## src/rtl/mem_wb_pipe.sv

```systemverilog
// MEM/WB pipeline register with load-return stage.
// Issues bus accesses for loads and stores, waits out multi-cycle bus
// responses, extracts and extends load data, and asks the pipeline
// controller to stall while an access is outstanding.
module mem_wb_pipe #(
   parameter int              PC_W           = 30,
   parameter int              DATA_W         = 32,
   parameter int              AL_W           = 2,
   parameter int              REG_ADDR_W     = 5,
   parameter int              CTRL_OP_W      = 2,
   parameter int              EXP_W          = 3,
   parameter logic [EXP_W-1:0] EXP_MISS_ALIGN = 3'd5,
   parameter bit              BIG_ENDIAN     = 1'b1
) (
   input  logic                  clk,
   input  logic                  reset,
   input  logic                  stall,
   input  logic                  flush,
   input  logic [PC_W-1:0]       ex_pc,
   input  logic                  ex_en,
   input  logic                  ex_br_flag,
   input  logic [CTRL_OP_W-1:0]  ex_ctrl_op,
   input  logic [REG_ADDR_W-1:0] ex_dst_addr,
   input  logic                  ex_gpr_we_,
   input  logic [EXP_W-1:0]      ex_exp_code,
   input  logic [1:0]            ex_mem_op,
   input  logic [1:0]            ex_mem_size,
   input  logic                  ex_mem_signed,
   input  logic [AL_W-1:0]       ex_addr_lo,
   input  logic [DATA_W-1:0]     ex_out,
   output logic                  bus_req,
   input  logic                  bus_rdy,
   input  logic [DATA_W-1:0]     bus_rdata,
   output logic                  mem_busy,
   output logic [PC_W-1:0]       mem_pc,
   output logic                  mem_en,
   output logic                  mem_br_flag,
   output logic [CTRL_OP_W-1:0]  mem_ctrl_op,
   output logic [REG_ADDR_W-1:0] mem_dst_addr,
   output logic                  mem_gpr_we_,
   output logic [EXP_W-1:0]      mem_exp_code,
   output logic [DATA_W-1:0]     mem_out
);

   typedef enum logic [1:0] {ST_IDLE, ST_WAIT, ST_HOLD} state_t;

   state_t              state_q;
   logic [DATA_W-1:0]   hold_q;

   logic                acc, mis, is_load, is_store;
   logic [31:0]         off_b, size_b, shamt;
   logic [DATA_W-1:0]   shifted, mask, sign_mask, field, ext_data, ld_data;

   logic [PC_W-1:0]       mem_pc_q, mem_pc_d;
   logic                  mem_en_q, mem_en_d;
   logic                  mem_br_flag_q, mem_br_flag_d;
   logic [CTRL_OP_W-1:0]  mem_ctrl_op_q, mem_ctrl_op_d;
   logic [REG_ADDR_W-1:0] mem_dst_addr_q, mem_dst_addr_d;
   logic                  mem_gpr_we_n_q, mem_gpr_we_n_d;
   logic [EXP_W-1:0]      mem_exp_code_q, mem_exp_code_d;
   logic [DATA_W-1:0]     mem_out_q, mem_out_d;

   // Access decode; gated by reset so the bus sees no request during reset.
   assign acc      = reset & ex_en & ((ex_mem_op == 2'b01) | (ex_mem_op == 2'b10));
   assign is_load  = acc & (ex_mem_op == 2'b01);
   assign is_store = acc & (ex_mem_op == 2'b10);

   assign off_b  = 32'(ex_addr_lo);
   assign size_b = 32'd1 << ex_mem_size;
   // Misaligned when the offset is not a multiple of the size, or the size
   // is wider than the bus.
   assign mis = acc & (((off_b & (size_b - 32'd1)) != 32'd0) |
                       (size_b > 32'(DATA_W / 8)));

   // Bit position of the selected field within the bus word.
   assign shamt = BIG_ENDIAN ? (32'(DATA_W) - 32'd8 * (off_b + size_b))
                             : (32'd8 * off_b);

   assign bus_req  = acc & ~mis & ~flush & (state_q != ST_HOLD);
   assign mem_busy = (bus_req & ~bus_rdy) | ((state_q == ST_HOLD) & stall);

   // Lane extraction and sign/zero extension of the raw read word.
   always_comb begin
      shifted = bus_rdata >> shamt;
      case (ex_mem_size)
         2'b00:   mask = DATA_W'(64'h0000_0000_0000_00FF);
         2'b01:   mask = DATA_W'(64'h0000_0000_0000_FFFF);
         2'b10:   mask = DATA_W'(64'h0000_0000_FFFF_FFFF);
         default: mask = '1;
      endcase
      sign_mask = mask ^ (mask >> 1);
      field     = shifted & mask;
      ext_data  = (ex_mem_signed && ((shifted & sign_mask) != '0)) ? (field | ~mask) : field;
   end

   // Once the response has been parked, the bus word is no longer valid.
   assign ld_data = (state_q == ST_HOLD) ? hold_q : ext_data;

   // Access sequencer: tracks an outstanding access and parks returned data
   // while the pipeline is stalled. A response that arrives in the request
   // cycle under stall is parked too, so the access is never issued twice.
   always_ff @(posedge clk or negedge reset) begin
      if (!reset) begin
         state_q <= ST_IDLE;
         hold_q  <= '0;
      end else if (flush) begin
         state_q <= ST_IDLE;
      end else begin
         case (state_q)
            ST_IDLE: begin
               if (bus_req && !bus_rdy) begin
                  state_q <= ST_WAIT;
               end else if (bus_req && bus_rdy && stall) begin
                  state_q <= ST_HOLD;
                  hold_q  <= ext_data;
               end
            end
            ST_WAIT: begin
               if (!bus_req) begin
                  state_q <= ST_IDLE;
               end else if (bus_rdy) begin
                  if (stall) begin
                     state_q <= ST_HOLD;
                     hold_q  <= ext_data;
                  end else begin
                     state_q <= ST_IDLE;
                  end
               end
            end
            ST_HOLD: begin
               if (!stall) state_q <= ST_IDLE;
            end
            default: state_q <= ST_IDLE;
         endcase
      end
   end

   // Next MEM/WB contents: hold, bubble, misalign trap or normal commit.
   always_comb begin
      mem_pc_d       = mem_pc_q;
      mem_en_d       = mem_en_q;
      mem_br_flag_d  = mem_br_flag_q;
      mem_ctrl_op_d  = mem_ctrl_op_q;
      mem_dst_addr_d = mem_dst_addr_q;
      mem_gpr_we_n_d = mem_gpr_we_n_q;
      mem_exp_code_d = mem_exp_code_q;
      mem_out_d      = mem_out_q;
      if (stall) begin
         // keep everything
      end else if (flush || mem_busy) begin
         mem_pc_d       = '0;
         mem_en_d       = 1'b0;
         mem_br_flag_d  = 1'b0;
         mem_ctrl_op_d  = '0;
         mem_dst_addr_d = '0;
         mem_gpr_we_n_d = 1'b1;
         mem_exp_code_d = '0;
         mem_out_d      = '0;
      end else if (mis) begin
         mem_pc_d       = ex_pc;
         mem_en_d       = ex_en;
         mem_br_flag_d  = ex_br_flag;
         mem_ctrl_op_d  = '0;
         mem_dst_addr_d = '0;
         mem_gpr_we_n_d = 1'b1;
         mem_exp_code_d = EXP_MISS_ALIGN;
         mem_out_d      = '0;
      end else begin
         mem_pc_d       = ex_pc;
         mem_en_d       = ex_en;
         mem_br_flag_d  = ex_br_flag;
         mem_ctrl_op_d  = ex_ctrl_op;
         mem_dst_addr_d = ex_dst_addr;
         mem_gpr_we_n_d = ex_gpr_we_;
         mem_exp_code_d = ex_exp_code;
         if (is_load)       mem_out_d = ld_data;
         else if (is_store) mem_out_d = '0;
         else               mem_out_d = ex_out;
      end
   end

   // MEM/WB register bank.
   always_ff @(posedge clk or negedge reset) begin
      if (!reset) begin
         mem_pc_q       <= '0;
         mem_en_q       <= 1'b0;
         mem_br_flag_q  <= 1'b0;
         mem_ctrl_op_q  <= '0;
         mem_dst_addr_q <= '0;
         mem_gpr_we_n_q <= 1'b1;
         mem_exp_code_q <= '0;
         mem_out_q      <= '0;
      end else begin
         mem_pc_q       <= mem_pc_d;
         mem_en_q       <= mem_en_d;
         mem_br_flag_q  <= mem_br_flag_d;
         mem_ctrl_op_q  <= mem_ctrl_op_d;
         mem_dst_addr_q <= mem_dst_addr_d;
         mem_gpr_we_n_q <= mem_gpr_we_n_d;
         mem_exp_code_q <= mem_exp_code_d;
         mem_out_q      <= mem_out_d;
      end
   end

   assign mem_pc       = mem_pc_q;
   assign mem_en       = mem_en_q;
   assign mem_br_flag  = mem_br_flag_q;
   assign mem_ctrl_op  = mem_ctrl_op_q;
   assign mem_dst_addr = mem_dst_addr_q;
   assign mem_gpr_we_  = mem_gpr_we_n_q;
   assign mem_exp_code = mem_exp_code_q;
   assign mem_out      = mem_out_q;

endmodule

```

## config.mk

```make
export PLATFORM = ihp-sg13g2
export DESIGN_NAME = mem_wb_pipe
export DESIGN_NICKNAME = d
export VERILOG_FILES = /design/src/rtl/mem_wb_pipe.sv
export SDC_FILE = /design/constraint.sdc
export NUM_CORES = 1
export LEC_CHECK = 0
export ABC_AREA = 1
export BUFFER_PORTS_ARGS = -buffer_cell sg13g2_buf_2
export CAP_MARGIN = 20
export CORE_MARGIN = 35
export CORE_UTILIZATION = 40
export DETAILED_ROUTE_END_ITERATION = 6
export MAX_ROUTING_LAYER = Metal4
export PLACE_DENSITY_LB_ADDON = 0.12
export SYNTH_ARGS = -nofsm -noshare
export SYNTH_HDL_FRONTEND = slang
export SYNTH_SLANG_ARGS = --single-unit
```

## constraint.sdc

```tcl
create_clock -name clk -period 1.7 [get_ports clk]
set_input_delay 0 -clock clk [delete_from_list [all_inputs] [get_ports clk]]
set_output_delay 0 -clock clk [all_outputs]
set_load 0.01 [all_outputs]
```

## ihp-sg13g2_excerpts/config.mk

```make
# Excerpt of ihp-sg13g2/config.mk
# The design's config.mk overrides what is set with ?=.
export DONT_USE_CELLS += \
sg13g2_lgcp_1 \
sg13g2_sighold \
sg13g2_slgcp_1 \
sg13g2_dfrbp_2
export IO_PLACER_V ?= Metal2
export IO_PLACER_H ?= Metal3
export CORE_MARGIN ?= 17.5
export PLACE_DENSITY ?= 0.65
export MIN_ROUTING_LAYER    ?= Metal2
export MAX_ROUTING_LAYER    ?= Metal5
```

## ihp-sg13g2_excerpts/tech.lef

```lef
# Excerpt of ihp-sg13g2/lef/sg13g2_tech.lef
LAYER Metal2
  TYPE ROUTING ;
  DIRECTION VERTICAL ;
  PITCH 0.48 ;
  WIDTH 0.20 ;
END Metal2
LAYER Metal3
  TYPE ROUTING ;
  DIRECTION HORIZONTAL ;
  PITCH 0.42 ;
  WIDTH 0.20 ;
END Metal3
LAYER Metal4
  TYPE ROUTING ;
  DIRECTION VERTICAL ;
  PITCH 0.48 ;
  WIDTH 0.20 ;
END Metal4
LAYER Metal5
  TYPE ROUTING ;
  DIRECTION HORIZONTAL ;
  PITCH 0.42 ;
  WIDTH 0.20 ;
END Metal5
# Excerpt of ihp-sg13g2/lef/sg13g2_stdcell.lef
SITE CoreSite
  CLASS CORE ;
  SIZE 0.48 BY 3.78 ;
END CoreSite
```

## ihp-sg13g2_excerpts/setRC.tcl

```tcl
# Excerpt of ihp-sg13g2/setRC.tcl
# kohm/um and pF/um, for estimates until the routed wires are extracted.
set_layer_rc -layer Metal2 -resistance 2.53519E-03 -capacitance 1.69121E-04
set_layer_rc -layer Metal3 -resistance 1.54329E-03 -capacitance 1.82832E-04
set_layer_rc -layer Metal4 -resistance 6.31424E-04 -capacitance 1.66454E-04
set_layer_rc -layer Metal5 -resistance 6.84051E-04 -capacitance 8.57431E-05
set_wire_rc -signal -resistance 2.07259E-03 -capacitance 1.73072E-04
set_wire_rc -clock -resistance 2.48603E-03 -capacitance 1.44812E-04
```

## ihp-sg13g2_excerpts/cells.lib

```liberty
/* An excerpt, not the whole library; the values are those that the flow read. Cells: for some kinds
   of gate, the type with the most instances after synthesis of the first run. Some cells of the
   worst setup path after synthesis of the first run are included. Some of that path's arcs have
   their delay table, with only the index points near the path's slews and loads. Of an arc's
   conditions, only those that set its delay on the path are kept. Further tables are examples, with
   their first few index points only. Other cells, attributes and tables are omitted. */
/* ihp-sg13g2/lib/sg13g2_stdcell_typ_1p20V_25C.lib */
library (sg13g2_stdcell_typ_1p20V_25C) {
  delay_model : table_lookup;
  capacitive_load_unit (1,pf);
  leakage_power_unit : "1pW";
  time_unit : "1ns";
  voltage_unit : "1V";
  nom_temperature : 25;
  nom_voltage : 1.2;
  operating_conditions (sg13g2_stdcell_typ_1p20V_25C) {
    process : 1;
    temperature : 25;
    voltage : 1.2;
  }
  lu_table_template (TIMING_DELAY_7x7ds1) {
    variable_1 : input_net_transition;
    variable_2 : total_output_net_capacitance;
  }
  power_lut_template (passive_POWER_7x1ds1) {
    variable_1 : input_transition_time;
  }
  cell (sg13g2_buf_4) {
    area : 14.5152;
    pin (X) {
      direction : "output";
      function : "A";
      timing () {
        related_pin : "A";
        timing_sense : positive_unate;
        timing_type : combinational;
        cell_rise (TIMING_DELAY_7x7ds1) {
          index_1 ("0.0186, 0.0966, 0.174");
          index_2 ("0.001, 0.0936");
          values ( \
            "0.0708627, 0.146472", \
            "0.112562, 0.189354", \
            "0.142069, 0.221334" \
          );
        }
      }
    }
    pin (A) {
      direction : "input";
      capacitance : 0.00370215;
    }
  }
  cell (sg13g2_dfrbpq_1) {
    area : 48.9888;
    cell_leakage_power : 510.516;
    pin (Q) {
      direction : "output";
      function : "IQ";
    }
    pin (CLK) {
      direction : "input";
      capacitance : 0.00276968;
      internal_power () {
        rise_power (passive_POWER_7x1ds1) {
          index_1 ("0.0186, 0.0966, 0.174");
          values ( \
            "0.0110468, 0.0106605, 0.0106869" \
          );
        }
      }
    }
    pin (D) {
      direction : "input";
      capacitance : 0.00141962;
    }
    pin (RESET_B) {
      direction : "input";
      capacitance : 0.00508666;
    }
    ff (IQ,IQN) {
      clear : "RESET_B'";
      clocked_on : "CLK";
      next_state : "D";
    }
  }
  cell (sg13g2_inv_2) {
    area : 7.2576;
    pin (Y) {
      direction : "output";
      function : "!(A)";
      timing () {
        related_pin : "A";
        timing_sense : negative_unate;
        timing_type : combinational;
        cell_fall (TIMING_DELAY_7x7ds1) {
          index_1 ("0.0186, 0.0966");
          index_2 ("0.001, 0.0468, 0.078");
          values ( \
            "0.0173028, 0.0716669, 0.106156", \
            "0.0342181, 0.117249, 0.15504" \
          );
        }
      }
    }
    pin (A) {
      direction : "input";
      capacitance : 0.00567488;
    }
  }
  cell (sg13g2_inv_4) {
    area : 10.8864;
    pin (Y) {
      direction : "output";
      function : "!(A)";
      timing () {
        related_pin : "A";
        timing_sense : negative_unate;
        timing_type : combinational;
        cell_fall (TIMING_DELAY_7x7ds1) {
          index_1 ("0.174, 0.3294, 0.6408");
          index_2 ("0.001, 0.0936, 0.156");
          values ( \
            "0.0399339, 0.151627, 0.196367", \
            "0.0498548, 0.202455, 0.260076", \
            "0.0632911, 0.277363, 0.355427" \
          );
        }
      }
    }
    pin (A) {
      direction : "input";
      capacitance : 0.0112211;
    }
  }
  cell (sg13g2_nand2_1) {
    area : 7.2576;
    cell_leakage_power : 81.2456;
    pin (Y) {
      direction : "output";
      function : "!(A*B)";
    }
    pin (A) {
      direction : "input";
      capacitance : 0.00288593;
    }
    pin (B) {
      direction : "input";
      capacitance : 0.00297812;
    }
  }
  cell (sg13g2_nand3_1) {
    area : 9.072;
    pin (Y) {
      direction : "output";
      function : "!(A*B*C)";
      timing () {
        related_pin : "A";
        timing_sense : negative_unate;
        timing_type : combinational;
        cell_rise (TIMING_DELAY_7x7ds1) {
          index_1 ("0.0186, 0.0966");
          index_2 ("0.001, 0.0234");
          values ( \
            "0.0256186, 0.0893872", \
            "0.0492942, 0.132368" \
          );
        }
      }
    }
    pin (A) {
      direction : "input";
      capacitance : 0.00287977;
    }
    pin (B) {
      direction : "input";
      capacitance : 0.00300949;
    }
    pin (C) {
      direction : "input";
      capacitance : 0.00297917;
    }
  }
  cell (sg13g2_nor2_2) {
    area : 10.8864;
    pin (Y) {
      direction : "output";
      function : "!(A+B)";
      timing () {
        related_pin : "B";
        timing_sense : negative_unate;
        timing_type : combinational;
        cell_rise (TIMING_DELAY_7x7ds1) {
          index_1 ("0.0186, 0.0966");
          index_2 ("0.001, 0.0234, 0.039");
          values ( \
            "0.0310609, 0.0993172, 0.144975", \
            "0.0515849, 0.133242, 0.179925" \
          );
        }
      }
    }
    pin (A) {
      direction : "input";
      capacitance : 0.00580332;
    }
    pin (B) {
      direction : "input";
      capacitance : 0.00560432;
    }
  }
  cell (sg13g2_o21ai_1) {
    area : 9.072;
    cell_leakage_power : 126.64;
    pin (Y) {
      direction : "output";
      function : "!((A1+A2)*B1)";
      timing () {
        related_pin : "B1";
        timing_sense : negative_unate;
        timing_type : combinational;
        when : "(!A1 * A2)";
        cell_rise (TIMING_DELAY_7x7ds1) {
          index_1 ("0.0186, 0.0966, 0.174");
          index_2 ("0.001, 0.0234");
          values ( \
            "0.0262113, 0.103863", \
            "0.049992, 0.147256", \
            "0.0625123, 0.18345" \
          );
        }
      }
    }
    pin (A1) {
      direction : "input";
      capacitance : 0.00337155;
    }
    pin (A2) {
      direction : "input";
      capacitance : 0.0033406;
    }
    pin (B1) {
      direction : "input";
      capacitance : 0.00320963;
    }
  }
}
```

* The excerpt's cells in the synthesized netlist of the first run
** Cells by type
- nand2_1 :: count 315, area of all instances 2286.1 µm²
- o21ai_1 :: count 115, area of all instances 1043.3 µm²
- dfrbpq_1 :: count 109, area of all instances 5339.8 µm²
- nand3_1 :: count 16, area of all instances 145.2 µm²
- inv_2 :: count 3, area of all instances 21.8 µm²
- buf_4 :: count 1, area of all instances 14.5 µm²
- inv_4 :: count 1, area of all instances 10.9 µm²
- nor2_2 :: count 1, area of all instances 10.9 µm²
- other types (16) :: count 253, area of all instances 2164.0 µm²
- all cells :: count 814, area of all instances 11036.4 µm²

* Cell delays on the worst setup path before layout of the first run
OpenSTA, ideal clock, no wires.
** Launch
- Path type :: input to register
- Input arrival :: 0.0000 ns
** Arcs
- inv_1 :: timing arc A to Y, edge in and out rise to fall, input slew 0.0000 ns, load capacitance 0.0057 pF, arc delay 0.0249 ns
- nor4_2 :: timing arc B to Y, edge in and out fall to rise, input slew 0.0206 ns, load capacitance 0.0336 pF, arc delay 0.3030 ns
- inv_4 :: timing arc A to Y, edge in and out rise to fall, input slew 0.3369 ns, load capacitance 0.0216 pF, arc delay 0.0845 ns
- o21ai_1 :: timing arc B1 to Y, edge in and out fall to rise, input slew 0.0669 ns, load capacitance 0.0039 pF, arc delay 0.0524 ns
- buf_4 :: timing arc A to X, edge in and out rise to rise, input slew 0.0789 ns, load capacitance 0.0245 pF, arc delay 0.1225 ns
- inv_2 :: timing arc A to Y, edge in and out rise to fall, input slew 0.0436 ns, load capacitance 0.0121 pF, arc delay 0.0381 ns
- nor3_2 :: timing arc C to Y, edge in and out fall to rise, input slew 0.0286 ns, load capacitance 0.0029 pF, arc delay 0.0580 ns
- nand2_1 :: timing arc A to Y, edge in and out rise to fall, input slew 0.0604 ns, load capacitance 0.0083 pF, arc delay 0.0761 ns
- nor2_2 :: timing arc B to Y, edge in and out fall to rise, input slew 0.0649 ns, load capacitance 0.0146 pF, arc delay 0.0895 ns
- inv_2 :: timing arc A to Y, edge in and out rise to fall, input slew 0.0837 ns, load capacitance 0.0086 pF, arc delay 0.0443 ns
- nand3_1 :: timing arc A to Y, edge in and out fall to rise, input slew 0.0304 ns, load capacitance 0.0029 pF, arc delay 0.0349 ns
- inv_1 :: timing arc A to Y, edge in and out rise to fall, input slew 0.0364 ns, load capacitance 0.0063 pF, arc delay 0.0382 ns
- o21ai_1 :: timing arc A2 to Y, edge in and out fall to rise, input slew 0.0290 ns, load capacitance 0.0087 pF, arc delay 0.1170 ns
- buf_8 :: timing arc A to X, edge in and out rise to rise, input slew 0.1222 ns, load capacitance 0.0641 pF, arc delay 0.1271 ns
- buf_8 :: timing arc A to X, edge in and out rise to rise, input slew 0.0487 ns, load capacitance 0.0293 pF, arc delay 0.0816 ns
- nand2_1 :: timing arc A to Y, edge in and out rise to fall, input slew 0.0293 ns, load capacitance 0.0031 pF, arc delay 0.0424 ns
- o21ai_1 :: timing arc B1 to Y, edge in and out fall to rise, input slew 0.0324 ns, load capacitance 0.0014 pF, arc delay 0.0319 ns
** At the end point
- Arrival :: 1.3666 ns
- Data required time :: 1.5711 ns
- Setup slack :: 0.2046 ns

==> results_dict.tcl, run 1 <==
set metrics [dict create \
    outcome "finished, violations left" \
    violations "max-fanout violations" \
    crit_arrival_ns 1.72 \
    place.gp.congestion 0.742 \
    grt_pass1_vias 6590 \
    areaGrowthSynthToFinish_pct 38.0 \
    clkLatencyLatePin_ns 0.31 \
    start_kind "register" \
    fin_cells 1164 \
    hold_viol_final 0 \
    dieArea_sq_mm 0.0557 \
    yosysSeqAreaShare 0.484 \
    place_ws_ns 0.0349 \
    final_max_slew_viol_count 0 \
    maxSlewHeadroom 0.905 \
    crit_path_end "mem_out[31]" \
    initial_core_util 0.410 \
    grt_max_degree 17 \
    nWellTaps 0 \
    p_leak_nw 836 \
    worstSetupEndpointType "register" \
    post-route-period-util 0.900 \
    power.density_mw_per_mm2 469 \
    ys_warn_count 1 \
    htreeDepth 4 \
    layout-drive-gt1-share 0.204 \
    fillers 1504 \
    row_count 43 \
    clk_pin_slew_worst_paths_ns 0.03 \
    wl_per_cell_um 27.4 \
    hp-start "bus_rdata[24]" \
    ant_nets 0 \
    crit_type "reg -> reg" \
    ir_drop_mv 9.68 \
    grt_antenna_before_repair 0 \
    vias_per_cell 5.38 \
    numCtsBuffers 17 \
    fin_util 0.566 \
    drtIter0Drc 222 \
    setup_slack_ns 0.169 \
    clock_skew_ns 0.0104 \
    r2r-start "state_q[1]" \
    setup_viol 0 \
    first_pass_iters 4 \
    root_buffer "buf_8" \
    grt_overflow 0 \
    timing.fmax_mhz 653 \
    grt_pass1_wl_mm 46.6 \
    syn_area_per_cell_sq_um 13.6 \
    vias 6265 \
    drc_errors 0 \
    wirelength_mm 31.9 \
    crit_start "state_q[1]" \
    grt_util_all_layers 0.103 \
    syn_nets 933 \
    grt_setup_unrepaired "no" \
    cts_tree "built" \
    core_area_sq_mm 0.0269 \
    setup_tns_ns 0 \
    postSynthCellCount 814 \
    hold_class "in -> reg" \
    portBuffers 195 \
    clk_path_buf_depth 2 \
    dp.cells 1062 \
    synth_area_sq_mm 0.0110 \
    antenna_cells 0 \
    cp.required_ns 1.89 \
    cts_setup_buffers 0 \
    reg2regPathDepth 13 \
    ys_types 24 \
    cp_max_fo 8 \
    synth-seq-cells 109 \
    worst-slew-pin-transition_ns 0.238 \
    io-pin-count 196 \
    r2r_slack_ns 0.17 \
    fanout_violations 1 \
    cap_violations 0 \
    nets 1282 \
    dieHeight_um 236 \
    fp.dieW_um 236 \
    period_needed_ns 1.53 \
    cts.sinks 109 \
    power_mw 7.14 \
    hpwlAfterDp_mm 25.4 \
    rr_endpoint "mem_out[31]" \
]
==> layout make-up <==
cell class                      instances  area, sq um  share of cell area
Sequential cell                       109         5340               0.351
Multi-Input combinational cell        555         4630               0.304
Timing Repair Buffer                  380         3940               0.259
Clock buffer                           17          749              0.0492
Inverter                              100          555              0.0365
Clock inverter                          3         16.3             0.00107
==> per-layer routing <==
metal   wire (um)  vias to the layer above  global-route usage
Metal5          0                        -                   -
Metal2      17000                     2837               0.182
Metal1          -                     3351                   -
Metal3      14500                       77               0.123
Metal4        444                        0            0.000704
==> cells by family (layout without fill, tap and decap cells) <==
family	after synthesis	after routing	share of synthesized area
simple gates	360	360	0.245
buf+inv	150	500	0.0973
flops	109	109	0.484
xor+xnor	2	2	0.00263
compound gates	187	187	0.161
mux	6	6	0.00986
==> repair_timing <==
item	4_1_cts	5_1_grt
endpoints found under the hold margin	78	0
resized for setup	0	4
hold buffers	82	0
setup endpoints to repair	0	7
==> state kept, by name, indices dropped and copies added (netlist names) <==
register	count
mem_ctrl_op	2
hold_q	32
mem_dst_addr	5
mem_out	32
mem_pc	30
mem_exp_code	3
state_q	2
mem_br_flag	1
mem_gpr_we_	1
mem_en	1
==> worst min path at each step <==
stage	slack [ns]	cells past startpoint	end
3_5_place_dp	0.17	3	mem_br_flag
6_report	0.04	5	hold_q[8]
4_1_cts	0.03	5	hold_q[8]
5_1_grt	0.05	5	hold_q[8]
2_1_floorplan	0.1	0	hold_q[0]
3_3_place_gp	0.16	3	mem_ctrl_op[0]
==> power breakdown <==
group / internal, mW / switching [mW]
Clock: 1.42 / 0.731
Combinational: 0.473 / 0.537
Sequential: 3.88 / 0.0979
Total: 5.77 / 1.37
==> through the flow <==
stage,cell area [sq um],hold WS [ns]
global route,15200,0.0542
detailed placement,13100,0.167
global placement,13100,0.165
floorplan,11000,0.0970
CTS,15200,0.0346
finish,15200,0.0378
==> placed cells by master, fill, tap and decap left out, drive strengths merged <==
master,n
a22oi,16
nand2,317
nor2b,10
dfrbpq,109
o21ai,115
nor4,1
dlygate4sd3,82
nand2b,2
xnor2,2
a21oi,42
nor2,11
mux2,6
nand3,16
nor3,3
a21o,14
buf,315
inv,103
==> synth_stat cells <==
| cell type | number | share of area |
|---|---|---|
| nor3_2 | 2 | 0.0030 |
| nand2b_1 | 2 | 0.0016 |
| a21o_1 | 14 | 0.016 |
| a21oi_1 | 42 | 0.035 |
| inv_4 | 1 | 0.00099 |
| nand2_2 | 2 | 0.0020 |
| nand2_1 | 315 | 0.21 |
| nor2_1 | 10 | 0.0066 |
| buf_4 | 1 | 0.0013 |
| nor4_2 | 1 | 0.0020 |
| o21ai_1 | 115 | 0.095 |
| buf_2 | 10 | 0.0082 |
| a22oi_1 | 16 | 0.016 |
| buf_8 | 8 | 0.017 |
| nor2_2 | 1 | 0.00099 |
| inv_1 | 96 | 0.047 |
| nor3_1 | 1 | 0.00082 |
| xnor2_1 | 2 | 0.0026 |
| mux2_1 | 6 | 0.0099 |
| nor2b_1 | 10 | 0.0082 |
| inv_2 | 3 | 0.0020 |
| buf_1 | 31 | 0.020 |
| nand3_1 | 16 | 0.013 |
| dfrbpq_1 | 109 | 0.48 |
==> worst max-delay path, stage by stage (launching register included) <==
cell           delay [ns]
dfrbpq_1             0.18
inv_1                0.05
nor2_1               0.11
nor3_2               0.06
nand2_1              0.06
nor2_2               0.06
nor3_2               0.10
inv_2                0.08
nor2b_2              0.08
buf_8                0.10
buf_1                0.09
nand2_1              0.06
nand2_1              0.03
dlygate4sd3_1        0.36
Power figures use the tool's default switching activity.
==> run 2, diff against run 1 <==
- RECOVER_POWER: not set -> 50
- SETUP_SLACK_MARGIN: not set -> 0.15
==> run 2 against run 1 <==
Effect of this change: the flow still finishes with violations (max-fanout violations); via count grew 0.21%; maximum frequency grew 5.9%; sequential share of layout area grew 0.18 points; hold slack is essentially flat; final cell count grew 0.69%; combinational power is essentially flat; first-iteration DRC count grew 8.6%; non-clock buffer count grew 8; clock power is essentially flat; worst setup slack gained 0.086 ns; critical path depth grew 7; power shrank 0.40%; largest cell class unchanged.
==> results_dict.tcl, run 2 (synthesis results as in run 1) <==
set metrics [dict create \
    crit_chain "buf_1 > inv_1 > nor4_2 > inv_4 > o21ai_1 > inv_2 > nor3_2 > nand2_2 > nor2_2 > buf_1 > buf_1 > buf_1 > buf_1 > buf_1 > buf_1 > buf_1 > a22oi_1 > nor2b_1 > o21ai_1 > nand2_1" \
    io-pin-count 196 \
    areaGrowthSynthToFinish_pct 37.3 \
    clock_skew_ns 0.0105 \
    htreeDepth 4 \
    grt_antenna_before_repair 0 \
    crit_top_cell "buf_1" \
    place_ws_ns 0.0349 \
    hold_slack_ns 0.0379 \
    crit_arrival_ns 1.63 \
    grt_pass1_vias 6580 \
    nWellTaps 0 \
    critPathSlowestCell "buf_1" \
    path_delay_family "buffers and inverters" \
    dp.cells 1062 \
    mostFrequentLayoutCell "nand2_1" \
    ir_drop_mv 7.73 \
    vias 6278 \
    clkLatencyLatePin_ns 0.31 \
    drc_errors 0 \
    grt_max_degree 17 \
    maxSlewHeadroom 0.903 \
    final_max_slew_viol_count 0 \
    cp.required_ns 1.89 \
    r2r-start "state_q[1]" \
    p_leak_nw 831 \
    holdPathStages 5 \
    reg2regPathDepth 16 \
    setup_viol 0 \
    core_area_sq_mm 0.0269 \
    row_count 43 \
    cpPeakStageDelay_ns 0.16 \
    cts_tree "built" \
    period_needed_ns 1.44 \
    worstSetupEndpointType "register" \
    numCtsBuffers 17 \
    cap_violations 0 \
    hp-start "bus_rdata[24]" \
    vias_per_cell 5.36 \
    r2r_slack_ns 0.31 \
    ant_nets 0 \
    fin_cells 1172 \
    setup_tns_ns 0 \
    first_pass_iters 4 \
    worst-slew-pin-transition_ns 0.244 \
    clk_path_buf_depth 2 \
    fillers 1548 \
    initial_core_util 0.410 \
    drtIter0Drc 241 \
    post-route-period-util 0.850 \
    outcome "finished, violations left" \
    grt_setup_unrepaired "no" \
    clk_pin_slew_worst_paths_ns 0.03 \
    path_buf_inv 11 \
    fin_util 0.563 \
    fp.dieW_um 236 \
    place.gp.congestion 0.742 \
    rr_endpoint "state_q[1]" \
    hold_class "in -> reg" \
    cts.sinks 109 \
    cp_max_fo 5 \
    wl_per_cell_um 27.3 \
    crit_type "in -> reg" \
    layout-drive-gt1-share 0.142 \
    wirelength_mm 32.0 \
    violations "max-fanout violations" \
    dieArea_sq_mm 0.0557 \
    whs_endpoint "hold_q[8]" \
    hold_viol_final 0 \
    grt_pass1_wl_mm 46.6 \
    antenna_cells 0 \
    grt_util_all_layers 0.103 \
    root_buffer "buf_8" \
    fanout_violations 1 \
    setup_slack_ns 0.255 \
    power.density_mw_per_mm2 469 \
    portBuffers 195 \
    timing.fmax_mhz 692 \
    hpwlAfterDp_mm 25.4 \
    dieHeight_um 236 \
    layout_common_cells "nand2_1 (314), buf_1 (167), buf_2 (135)" \
    nets 1290 \
    start_kind "input pin" \
    grt_overflow 0 \
]
-- run 2: worst max path at each step --
| stage | startpoint | endpoint | cells past startpoint |
|---|---|---|---|
| global placement | ex_mem_size[1] | mem_out[11] | 16 |
| global route | reset | hold_q[4] | 18 |
| floorplan | ex_mem_op[0] | hold_q[6] | 17 |
| detailed placement | reset | mem_pc[11] | 14 |
| finish | reset | state_q[1] | 20 |
| CTS | state_q[1] | mem_out[12] | 11 |
-- run 2: stage by stage --
stage | cell area [sq um] | power (mW)
after CTS | 15200 | 7.18
after detailed placement | 13100 | 4.90
after floorplan | 11000 | 4.46
after global routing | 15100 | 7.37
final | 15100 | 7.11
after global placement | 13100 | 4.89
-- run 2: layout make-up --
type	instances	area (sq um)	share of cell area
multi-input cells	555	4630	0.305
clock buffers	17	749	0.0495
clock inverters	3	16.3	0.00108
repair buffers	388	3860	0.255
inverters	100	555	0.0367
flip-flops and latches	109	5340	0.352
-- run 2: metal layers --
| metal | routed length, um | GRT usage |
|---|---|---|
| Metal3 | 14500 | 0.122 |
| Metal4 | 438 | 0.000704 |
| Metal2 | 17100 | 0.182 |
| Metal5 | 0 | - |
-- run 2: worst reg2reg max path: stages, from the launching register on --
cell	delay, ns
dfrbpq_1	0.18
inv_1	0.06
nor2_1	0.07
nor3_2	0.08
nand2_2	0.07
nor2_2	0.10
buf_1	0.09
buf_1	0.07
buf_1	0.07
buf_1	0.06
buf_1	0.07
buf_1	0.06
buf_1	0.06
a22oi_1	0.05
nor2b_1	0.08
o21ai_1	0.04
nand2_1	0.06
-- run 2: what timing repair did --
action                                  4_1_cts  5_1_grt
hold buffers                                 82        0
setup buffers                                 0        8
hold endpoints to repair                     78        0
gates resized for setup                       1        8
endpoints found under the setup margin        3       29
pin swaps                                     0        3
-- run 2: power breakdown --
part | switching, mW | internal, mW
logic | 0.540 | 0.443
clock network | 0.732 | 1.42
registers | 0.0960 | 3.88
total | 1.37 | 5.74
